File: config.mk
export PLATFORM = ihp-sg13g2
export DESIGN_NAME = alu_link_master
export DESIGN_NICKNAME = d
export VERILOG_FILES = /design/src/rtl/alu_link_master.sv
export SDC_FILE = /design/constraint.sdc
export NUM_CORES = 1
export LEC_CHECK = 0
export ABC_AREA = 1
export BUFFER_PORTS_ARGS = -buffer_cell sg13g2_buf_2
export CAP_MARGIN = 20
export CORE_MARGIN = 25
export CORE_UTILIZATION = 30
export DETAILED_ROUTE_END_ITERATION = 8
export SETUP_SLACK_MARGIN = 0.15
export SLEW_MARGIN = 15
export SYNTH_ARGS = -nofsm -noshare
export SYNTH_HDL_FRONTEND = slang
export SYNTH_SLANG_ARGS = --single-unit
export TNS_END_PERCENT = 100
File: constraint.sdc
create_clock -name clk -period 2 [get_ports clk]
set_input_delay 0.6 -clock clk [delete_from_list [all_inputs] [get_ports clk]]
set_output_delay 0.6 -clock clk [all_outputs]
set_load 0.03 [all_outputs]
File: src/rtl/alu_link_master.sv
// Host-side initiator for the secure UART ALU link: password prefix, command bytes, result wait.
// Optional result timeout is built when ALU_LINK_MASTER_TIMEOUT_EN is defined.
module alu_link_master #(
    parameter logic [31:0] PASSWORD       = 32'h31323334,
    parameter int          TIMEOUT_CYCLES = 1_000_000
) (
    input  logic       clk,
    input  logic       reset,
    input  logic       cmd_valid,
    output logic       cmd_ready,
    input  logic [7:0] cmd_a,
    input  logic [7:0] cmd_b,
    input  logic [3:0] cmd_op,
    output logic       res_valid,
    output logic [7:0] res_data,
    output logic       res_parity_err,
    output logic       res_timeout,
    output logic       authed,
    output logic [7:0] tx_data,
    output logic       tx_start,
    input  logic       tx_busy,
    input  logic [7:0] rx_data,
    input  logic       rx_valid,
    input  logic       rx_parity_error
);

    localparam logic [2:0] ST_IDLE  = 3'd0;
    localparam logic [2:0] ST_LOAD  = 3'd1;
    localparam logic [2:0] ST_GUARD = 3'd2;
    localparam logic [2:0] ST_DRAIN = 3'd3;
    localparam logic [2:0] ST_WAIT  = 3'd4;

    logic [2:0] state_q, state_d;
    logic [2:0] idx_q, idx_d;
    logic [7:0] a_q, a_d, b_q, b_d;
    logic [3:0] op_q, op_d;
    logic       authed_q, authed_d;
    logic [7:0] tx_data_q, tx_data_d;
    logic       tx_start_q, tx_start_d;
    logic       res_valid_q, res_valid_d;
    logic [7:0] res_data_q, res_data_d;
    logic       res_par_q, res_par_d;
    logic [7:0] cur_byte;

    // Password bytes, MSB first on the wire.
    logic [7:0] pw_bytes [4];
    for (genvar gi = 0; gi < 4; gi++) begin : g_pw
        assign pw_bytes[gi] = PASSWORD[31-8*gi -: 8];
    end

    always_comb begin
        cur_byte = pw_bytes[idx_q[1:0]];
        if (idx_q[2]) begin
            case (idx_q[1:0])
                2'd0:    cur_byte = a_q;
                2'd1:    cur_byte = b_q;
                default: cur_byte = {4'h0, op_q};
            endcase
        end
    end

`ifdef ALU_LINK_MASTER_TIMEOUT_EN
    localparam int CNT_W = $clog2(TIMEOUT_CYCLES);
    localparam logic [CNT_W-1:0] CNT_LAST = CNT_W'(TIMEOUT_CYCLES - 1);
    logic [CNT_W-1:0] cnt_q, cnt_d;
    logic             res_timeout_q, res_timeout_d;
    assign res_timeout = res_timeout_q;
`else
    assign res_timeout = 1'b0;
`endif

    always_comb begin
        state_d     = state_q;
        idx_d       = idx_q;
        a_d         = a_q;
        b_d         = b_q;
        op_d        = op_q;
        authed_d    = authed_q;
        tx_data_d   = tx_data_q;
        tx_start_d  = 1'b0;
        res_valid_d = 1'b0;
        res_data_d  = res_data_q;
        res_par_d   = res_par_q;
`ifdef ALU_LINK_MASTER_TIMEOUT_EN
        cnt_d         = cnt_q;
        res_timeout_d = 1'b0;
`endif
        case (state_q)
            ST_IDLE: begin
                if (cmd_valid) begin
                    a_d     = cmd_a;
                    b_d     = cmd_b;
                    op_d    = cmd_op;
                    idx_d   = authed_q ? 3'd4 : 3'd0;
                    state_d = ST_LOAD;
                end
            end
            ST_LOAD: begin
                if (!tx_busy) begin
                    tx_data_d  = cur_byte;
                    tx_start_d = 1'b1;
                    state_d    = ST_GUARD;
                end
            end
            // uart_tx raises busy a cycle late, so do not look at it here.
            ST_GUARD: state_d = ST_DRAIN;
            ST_DRAIN: begin
                if (!tx_busy) begin
                    if (idx_q == 3'd3) begin
                        authed_d = 1'b1;
                    end
                    if (idx_q == 3'd6) begin
                        state_d = ST_WAIT;
`ifdef ALU_LINK_MASTER_TIMEOUT_EN
                        cnt_d   = '0;
`endif
                    end else begin
                        idx_d   = idx_q + 3'd1;
                        state_d = ST_LOAD;
                    end
                end
            end
            ST_WAIT: begin
                if (rx_valid) begin
                    res_data_d  = rx_data;
                    res_par_d   = rx_parity_error;
                    res_valid_d = 1'b1;
                    state_d     = ST_IDLE;
                end
`ifdef ALU_LINK_MASTER_TIMEOUT_EN
                else if (cnt_q == CNT_LAST) begin
                    res_timeout_d = 1'b1;
                    state_d       = ST_IDLE;
                end else begin
                    cnt_d = cnt_q + CNT_W'(1);
                end
`endif
            end
            default: state_d = ST_IDLE;
        endcase
    end

    always_ff @(posedge clk) begin
        if (reset) begin
            state_q     <= ST_IDLE;
            idx_q       <= '0;
            a_q         <= '0;
            b_q         <= '0;
            op_q        <= '0;
            authed_q    <= 1'b0;
            tx_data_q   <= '0;
            tx_start_q  <= 1'b0;
            res_valid_q <= 1'b0;
            res_data_q  <= '0;
            res_par_q   <= 1'b0;
        end else begin
            state_q     <= state_d;
            idx_q       <= idx_d;
            a_q         <= a_d;
            b_q         <= b_d;
            op_q        <= op_d;
            authed_q    <= authed_d;
            tx_data_q   <= tx_data_d;
            tx_start_q  <= tx_start_d;
            res_valid_q <= res_valid_d;
            res_data_q  <= res_data_d;
            res_par_q   <= res_par_d;
        end
    end

`ifdef ALU_LINK_MASTER_TIMEOUT_EN
    always_ff @(posedge clk) begin
        if (reset) begin
            cnt_q         <= '0;
            res_timeout_q <= 1'b0;
        end else begin
            cnt_q         <= cnt_d;
            res_timeout_q <= res_timeout_d;
        end
    end
`endif

    assign cmd_ready      = (state_q == ST_IDLE);
    assign authed         = authed_q;
    assign tx_data        = tx_data_q;
    assign tx_start       = tx_start_q;
    assign res_valid      = res_valid_q;
    assign res_data       = res_data_q;
    assign res_parity_err = res_par_q;

endmodule

### Word level (Yosys, flattened, before mapping)

Cells that the tools add are included.

| word-level totals | value |
|---|---|
| input bits | 34 |
| register bits after elaboration | 46 |
| output and inout port bits | 22 |
| logic and storage cells | 58 |

| operators by class | value |
|---|---|
| magnitude comparators | 1 |
| muxes and demuxes | 18 |
| eq/ne operators | 12 |
| reduce and logical (&&, ||, !) cells | 11 |
| bitwise gates (word level) | 4 |
| $add $sub $neg | 1 |

Operator list:

| cell | number |
|---|---|
| 2-to-1 mux 3 bit | 9 |
| 2-to-1 mux 8 bit | 3 |
| binary-select mux 8 bit (select 2 bit) | 1 |
| case mux 8 bit (2 select lines) | 1 |
| case mux 3 bit (5 select lines) | 1 |
| inequality test 2 bit, second input constant | 5 |
| equality test 3 x 2 -> 1 bit, second input constant | 3 |
| AND reduction 4 bit | 2 |
| equality test 3 bit, second input constant | 2 |
| case mux 3 bit (2 select lines) | 1 |
| AND reduction 2 bit | 3 |
| OR reduction 2 bit | 2 |
| adder 3 x 1 -> 3 bit, second input constant | 1 |
| equality test 3 x 1 -> 1 bit, second input constant | 1 |
| greater-or-equal comparator 3 bit, second input constant | 1 |
| zero test 3 bit | 1 |
| inverter 1 bit | 3 |
| inverter 2 -> 3 bit | 1 |
| AND reduction 3 bit | 1 |
| equality test 2 x 1 -> 1 bit, second input constant | 1 |
| zero test 2 bit | 1 |
| 2-to-1 mux 1 bit | 2 |
| nonzero test 2 bit | 1 |

### Logic depth before layout (Yosys ltp)

Gate-level depths: netlist (run 1).

| depth | value |
|---|---|
| depth after elaboration | 5 |
| mapped depth | 8 |
| gate-level depth less buffers | 8 |

### Least setup slack after synthesis (run 1)

Ideal clock, no wire load.

| path | value |
|---|---|
| path type | input to register |
| start | input reset |
| end | register a_q[7] |
| data required time | 1,876 ps |
| stages on the path | 5 |
| setup slack | 814 ps |
| arrival time | 1,062 ps |
| buffers on the path | 2 |
| library setup time | 124 ps |
| cells stage by stage | buf_2 inv_2 buf_1 o21ai_1 a21oi_1 |

RTL lines:

| item | line | RTL |
|---|---|---|
| start, declared | 8 | `input logic reset,` |
| end signal, assigned | 147 | `a_q <= '0;` |
| end signal, assigned | 159 | `a_q <= a_d;` |
| end, declared | 35 | `logic [7:0] a_q, a_d, b_q, b_d;` |

### Final worst setup path (run 1)

| path | value |
|---|---|
| start | register state_q[2] |
| end | output cmd_ready |

| between the ends | value |
|---|---|
| longest elaborated chain between the ends | 1 |

RTL lines:

| item | line | RTL |
|---|---|---|
| start, declared | 33 | `logic [2:0] state_q, state_d;` |
| start signal, assigned | 157 | `state_q <= state_d;` |
| zero test 3 bit | 183 | `assign cmd_ready = (state_q == ST_IDLE);` |
| end, declared | 10 | `output logic cmd_ready,` |

No other way between the ends.

==> qor.csv, run 1 <==
metric,value,unit
drt-initial-drc-count,59,
grt_pass1_wl,13100,um
synthFlopType,dfrbpq_1,
hold_slack,0.290,ns
coreArea,13200,um^2
leakagePower,0.519,uW
port_buffers,54,
place_hpwl,6870,um
wl_per_cell,22.0,um
min_period,1.49,ns
grt_busiest_layer,Metal2,
grtUsagemetal2,9.80,%
end_kind,primary output,
die-area,27800,um^2
taps,0,
die_h,167,um
fp-row-count,30,
slew_headroom,90.4,%
hold_depth,2,
synth_common_cells,"dfrbpq_1, a21oi_1, o21ai_1",
yosys_warnings,1,
htree_levels,3,
final-seq-area,2250,um^2
hp-class,flip-flop to flip-flop,
num_vias,1969,
cts_buffers,9,
postCtsSetupRepairBufs,0,
antenna_found_initial,0,
cap_violations,0,
fin_crit_sh,74.7,%
worst_slew_pin_slew,0.241,ns
drv_fanout,0,
via_per_inst,5.13,
grt_usage,4.21,%
use_metal3,7.29,%
cts_buffer_depth,2,
start_util,31.0,%
rsz0062_at_grt,no,
place_congestion,0.518,
ant_nets,0,
ir_drop,6.58,mV
grt_use_metal4,0,%
status,"complete, no violations",
netlist_instances,271,
drive_above_1_share,20.1,%
first_pass_iters,4,
cts_hold_buf,0,
cts-root-buf,buf_4,
maxSlewViolCount,0,
clk_pin_slew,0.05,ns
synth-seq-cells,46,
powerDensity,405,nW/um^2
overflow,0,
grt_pass1_vias,2091,
synth.distinct_cells,23,
synthTopCellsByArea,"dfrbpq_1, a21oi_1, o21ai_1",
drc,0,
cts.sinks,46,
ios,56,
cp.required,1.40,ns
multi_input_area,1470,um^2
wl_metal2,4280,um
synth_top_area_cell,dfrbpq_1,
metal3_length,4050,um
seq_area_frac_synth,55.1,%
arrival,0.89,ns
finalNetCount,418,
netlist_area,4090,um^2
crit_path_start_kind,flip-flop,
ctsResizeCount,0,
syn_avg_cell_area,15.1,um^2
cts_tree,built,
p_total,2050,uW
grt_max_degree,9,
setup_tns,0,ns
finClkSkew,0.00477,ns
synth_top_area_share,55.1,%
area_growth_syn_to_layout,23.7,%
wl_metal4,117,um
r2r_cells,7,
final_hold_viol_count,0,
yosysMostFrequentCell,dfrbpq_1,
clk_latency,0.23,ns
diodes,0,
fp.dieW,167,um
wl,8450,um
final.fill_count,871,
crit_path_max_fanout,6,
max_freq,669,MHz
critPathKind,flip-flop to primary output,
finalSetupViolations,0,
==> report_power, final <==
group / total [uW] / internal (uW) / switching, uW
Clock: 366 / 168 / 197
Sequential: 1390 / 1360 / 35.6
Combinational: 291 / 103 / 188
==> critical path, stage by stage (launching register included) <==
cell and delay (ns):
dfrbpq_1 0.25, nor2_2 0.12, nand2_1 0.11, inv_2 0.06
buf_2 0.12
==> sequential cells by signal, indices dropped and copies added (netlist names) <==
| register | count |
|---|---|
| state_q | 3 |
| res_valid | 1 |
| a_q | 8 |
| tx_start | 1 |
| res_data | 8 |
| idx_q | 3 |
| tx_data | 8 |
| authed | 1 |
| res_parity_err | 1 |
| b_q | 8 |
| op_q | 4 |
==> layout by cell type (no fill, tap or decap), drive strengths merged <==
master and n:
nand2b 2, nor2 25, tiehi 46, nor3 2
xnor2 1, a22oi 5, a21oi 45, inv 43
tielo 1, dfrbpq 46, nor2b 2, nand2 38
nand3 7, nand4 1, buf 79, nand3b 2
o21ai 39
==> final timing paths <==
check | startpoint | slack (ns) | end
worst max-delay path | state_q[2] | 0.51 | cmd_ready
worst min-delay path | res_data[5] | 0.29 | res_data[5]
worst min register to register | res_data[5] | 0.29 | res_data[5]
worst max register to register | state_q[2] | 0.81 | a_q[4]
==> cell families (layout without fill, tap and decap cells) <==
kind of cell	count (synthesis)	count (layout)	synth area share (%)
flip-flops	46	46	55.1
AND/OR/NAND/NOR	79	79	15.7
buffers and inverters	54	122	8.52
AO/OA/AOI/OAI	89	89	20.0
other	2	47	0.355
XOR/XNOR	1	1	0.355
==> area by class of cell <==
class	count	area share [%]
flip-flops and latches	46	44.5
clock inverters	2	0.215
tie cells	47	6.74
repair buffers	70	12.0
inverters	41	4.81
clock buffers	9	2.58
multi-input cells	169	29.1
==> metal layers <==
metal,vias to the layer above,share of wire [%]
Metal5,-,0
Metal2,850,51
Metal4,0,1.4
Metal1,1098,-
Metal3,21,48
==> stage by stage <==
step,setup WS (ns),instances,cell area (um^2),util [%]
after global placement,0.623,373,4920,37.3
after global routing,0.393,384,5060,38.4
after CTS,0.482,384,5060,38.4
after floorplan,0.814,316,4410,-
after detailed placement,0.618,373,4920,37.3
final,0.506,384,5060,38.4
No activity file was read; power rests on OpenSTA's default activity.
==> run 2: changes to the inputs <==
Clock period 2 ns to 1.36 ns, I/O delays scaled along.
==> qor.csv, run 2 (same netlist as run 1, synthesis figures left out) <==
metric,value,unit
coreArea,13200,um^2
path_depth,4,
crit_path_start_kind,flip-flop,
cts_buffer_depth,2,
start_util,31.0,%
port_buffers,54,
rsz0062_at_grt,no,
max_freq,876,MHz
clk_latency,0.23,ns
taps,0,
place_hpwl,6660,um
finalNetCount,428,
status,"complete, no violations",
p_int,2420,uW
finalSetupViolations,0,
min_period,1.14,ns
num_vias,1998,
hold_slack,0.287,ns
die_h,167,um
diodes,0,
fp.dieW,167,um
grt_max_degree,9,
drt-initial-drc-count,72,
switchingPower,629,uW
crit_path_max_fanout,3,
crit_family,flip-flops,
maxSlewViolCount,0,
worst_slew_pin_slew,0.177,ns
via_per_inst,5.07,
r2r_cells,8,
wl,8240,um
grt_pass1_vias,2080,
ios,56,
first_pass_iters,4,
switching_share,20.6,%
overflow,0,
pwr-share-clk,17.8,%
worst-path-buf-inv,2,
grt_usage,4.04,%
dpl_cell_area,4970,um^2
layout_setup_ws,0.218,ns
layout_commonest_cell,buf_2,
cp_slowest_cell,dfrbpq_2,
layout_common_cells,"buf_2, tiehi, a21oi_1",
crit_chain,"nor2_2, nand2_2, inv_2, buf_8",
slew_headroom,92.9,%
antenna_found_initial,0,
arrival,0.73,ns
place_congestion,0.509,
end_kind,primary output,
drive_above_1_share,20.3,%
wl_per_cell,20.9,um
cap_violations,0,
hold_depth,2,
powerDensity,592,nW/um^2
ir_drop,6.54,mV
clk_pin_slew,0.05,ns
cp.required,0.95,ns
fp-row-count,30,
dp_slack,0.249,ns
ant_nets,0,
ff2ff_setup_slack,0.26,ns
setup_tns,0,ns
comb_power_share,15.2,%
htree_levels,3,
cts-root-buf,buf_4,
fin_area,5150,um^2
p_seq_share,67.0,%
leakagePower,0.516,uW
cts.sinks,46,
final.fill_count,871,
final_hold_viol_count,0,
die-area,27800,um^2
area_growth_syn_to_layout,26.1,%
multi_input_area,1480,um^2
instances_no_fill,394,
hp-class,flip-flop to flip-flop,
drc,0,
cts_hold_buf,0,
max_stage_delay,0.20,ns
fin_crit_sh,83.9,%
cts_buffers,9,
grt_pass1_wl,12700,um
drv_fanout,0,
dp.cells,380,
final-seq-area,2260,um^2
critPathKind,flip-flop to primary output,
finClkSkew,0.00408,ns
cts_tree,built,
run 2: power groups by stage:
stage	combinational (uW)	sequential [uW]	clock, uW
after floorplan	276	2070	0
after global placement	428	2070	0
after detailed placement	431	2070	0
after CTS	442	2050	568
after global routing	525	2050	609
final	464	2040	542
run 2: stage by stage:
stage	utilization, %	total power [uW]
6_report	39.1	3050
5_1_grt	39.1	3190
4_1_cts	38.9	3060
3_5_place_dp	37.7	2500
3_3_place_gp	37.7	2500
2_1_floorplan	-	2350
run 2: area by class of cell:
type                    count  area share, %
inverters                  41           4.72
repair buffers             80           13.5
tie cells                  47           6.62
flip-flops and latches     46           43.8
multi-input cells         169           28.6
clock buffers               9           2.54
clock inverters             2          0.211
run 2: path summary, 6_finish.rpt:
| kind | startpoint | to |
|---|---|---|
| worst min register to register | res_data[5] | res_data[5] |
| worst max register to register | state_q[2] | tx_data[1] |
| worst min-delay path | res_data[5] | res_data[5] |
| worst max-delay path | state_q[2] | cmd_ready |
run 2: routing by layer:
metal | share of wire (%) | wire length [um] | GRT usage, % | vias to the layer above
Metal1 | - | - | - | 1120
Metal2 | 51 | 4240 | 9.18 | 858
Metal3 | 48 | 3920 | 7.16 | 20
Metal4 | 0.98 | 81 | 0 | 0
Metal5 | 0 | 0 | 0 | -
run 2: repair_timing:
action                     in CTS  in global routing
setup endpoints to repair       1                  2
setup buffers                   1                  2
pin swaps                       1                  0
resized for setup               3                  3
run 2: worst min-delay path, cell delays in order, from the launching register on:
cell      delay [ns]
dfrbpq_1        0.18
inv_1           0.03
a21oi_1         0.05
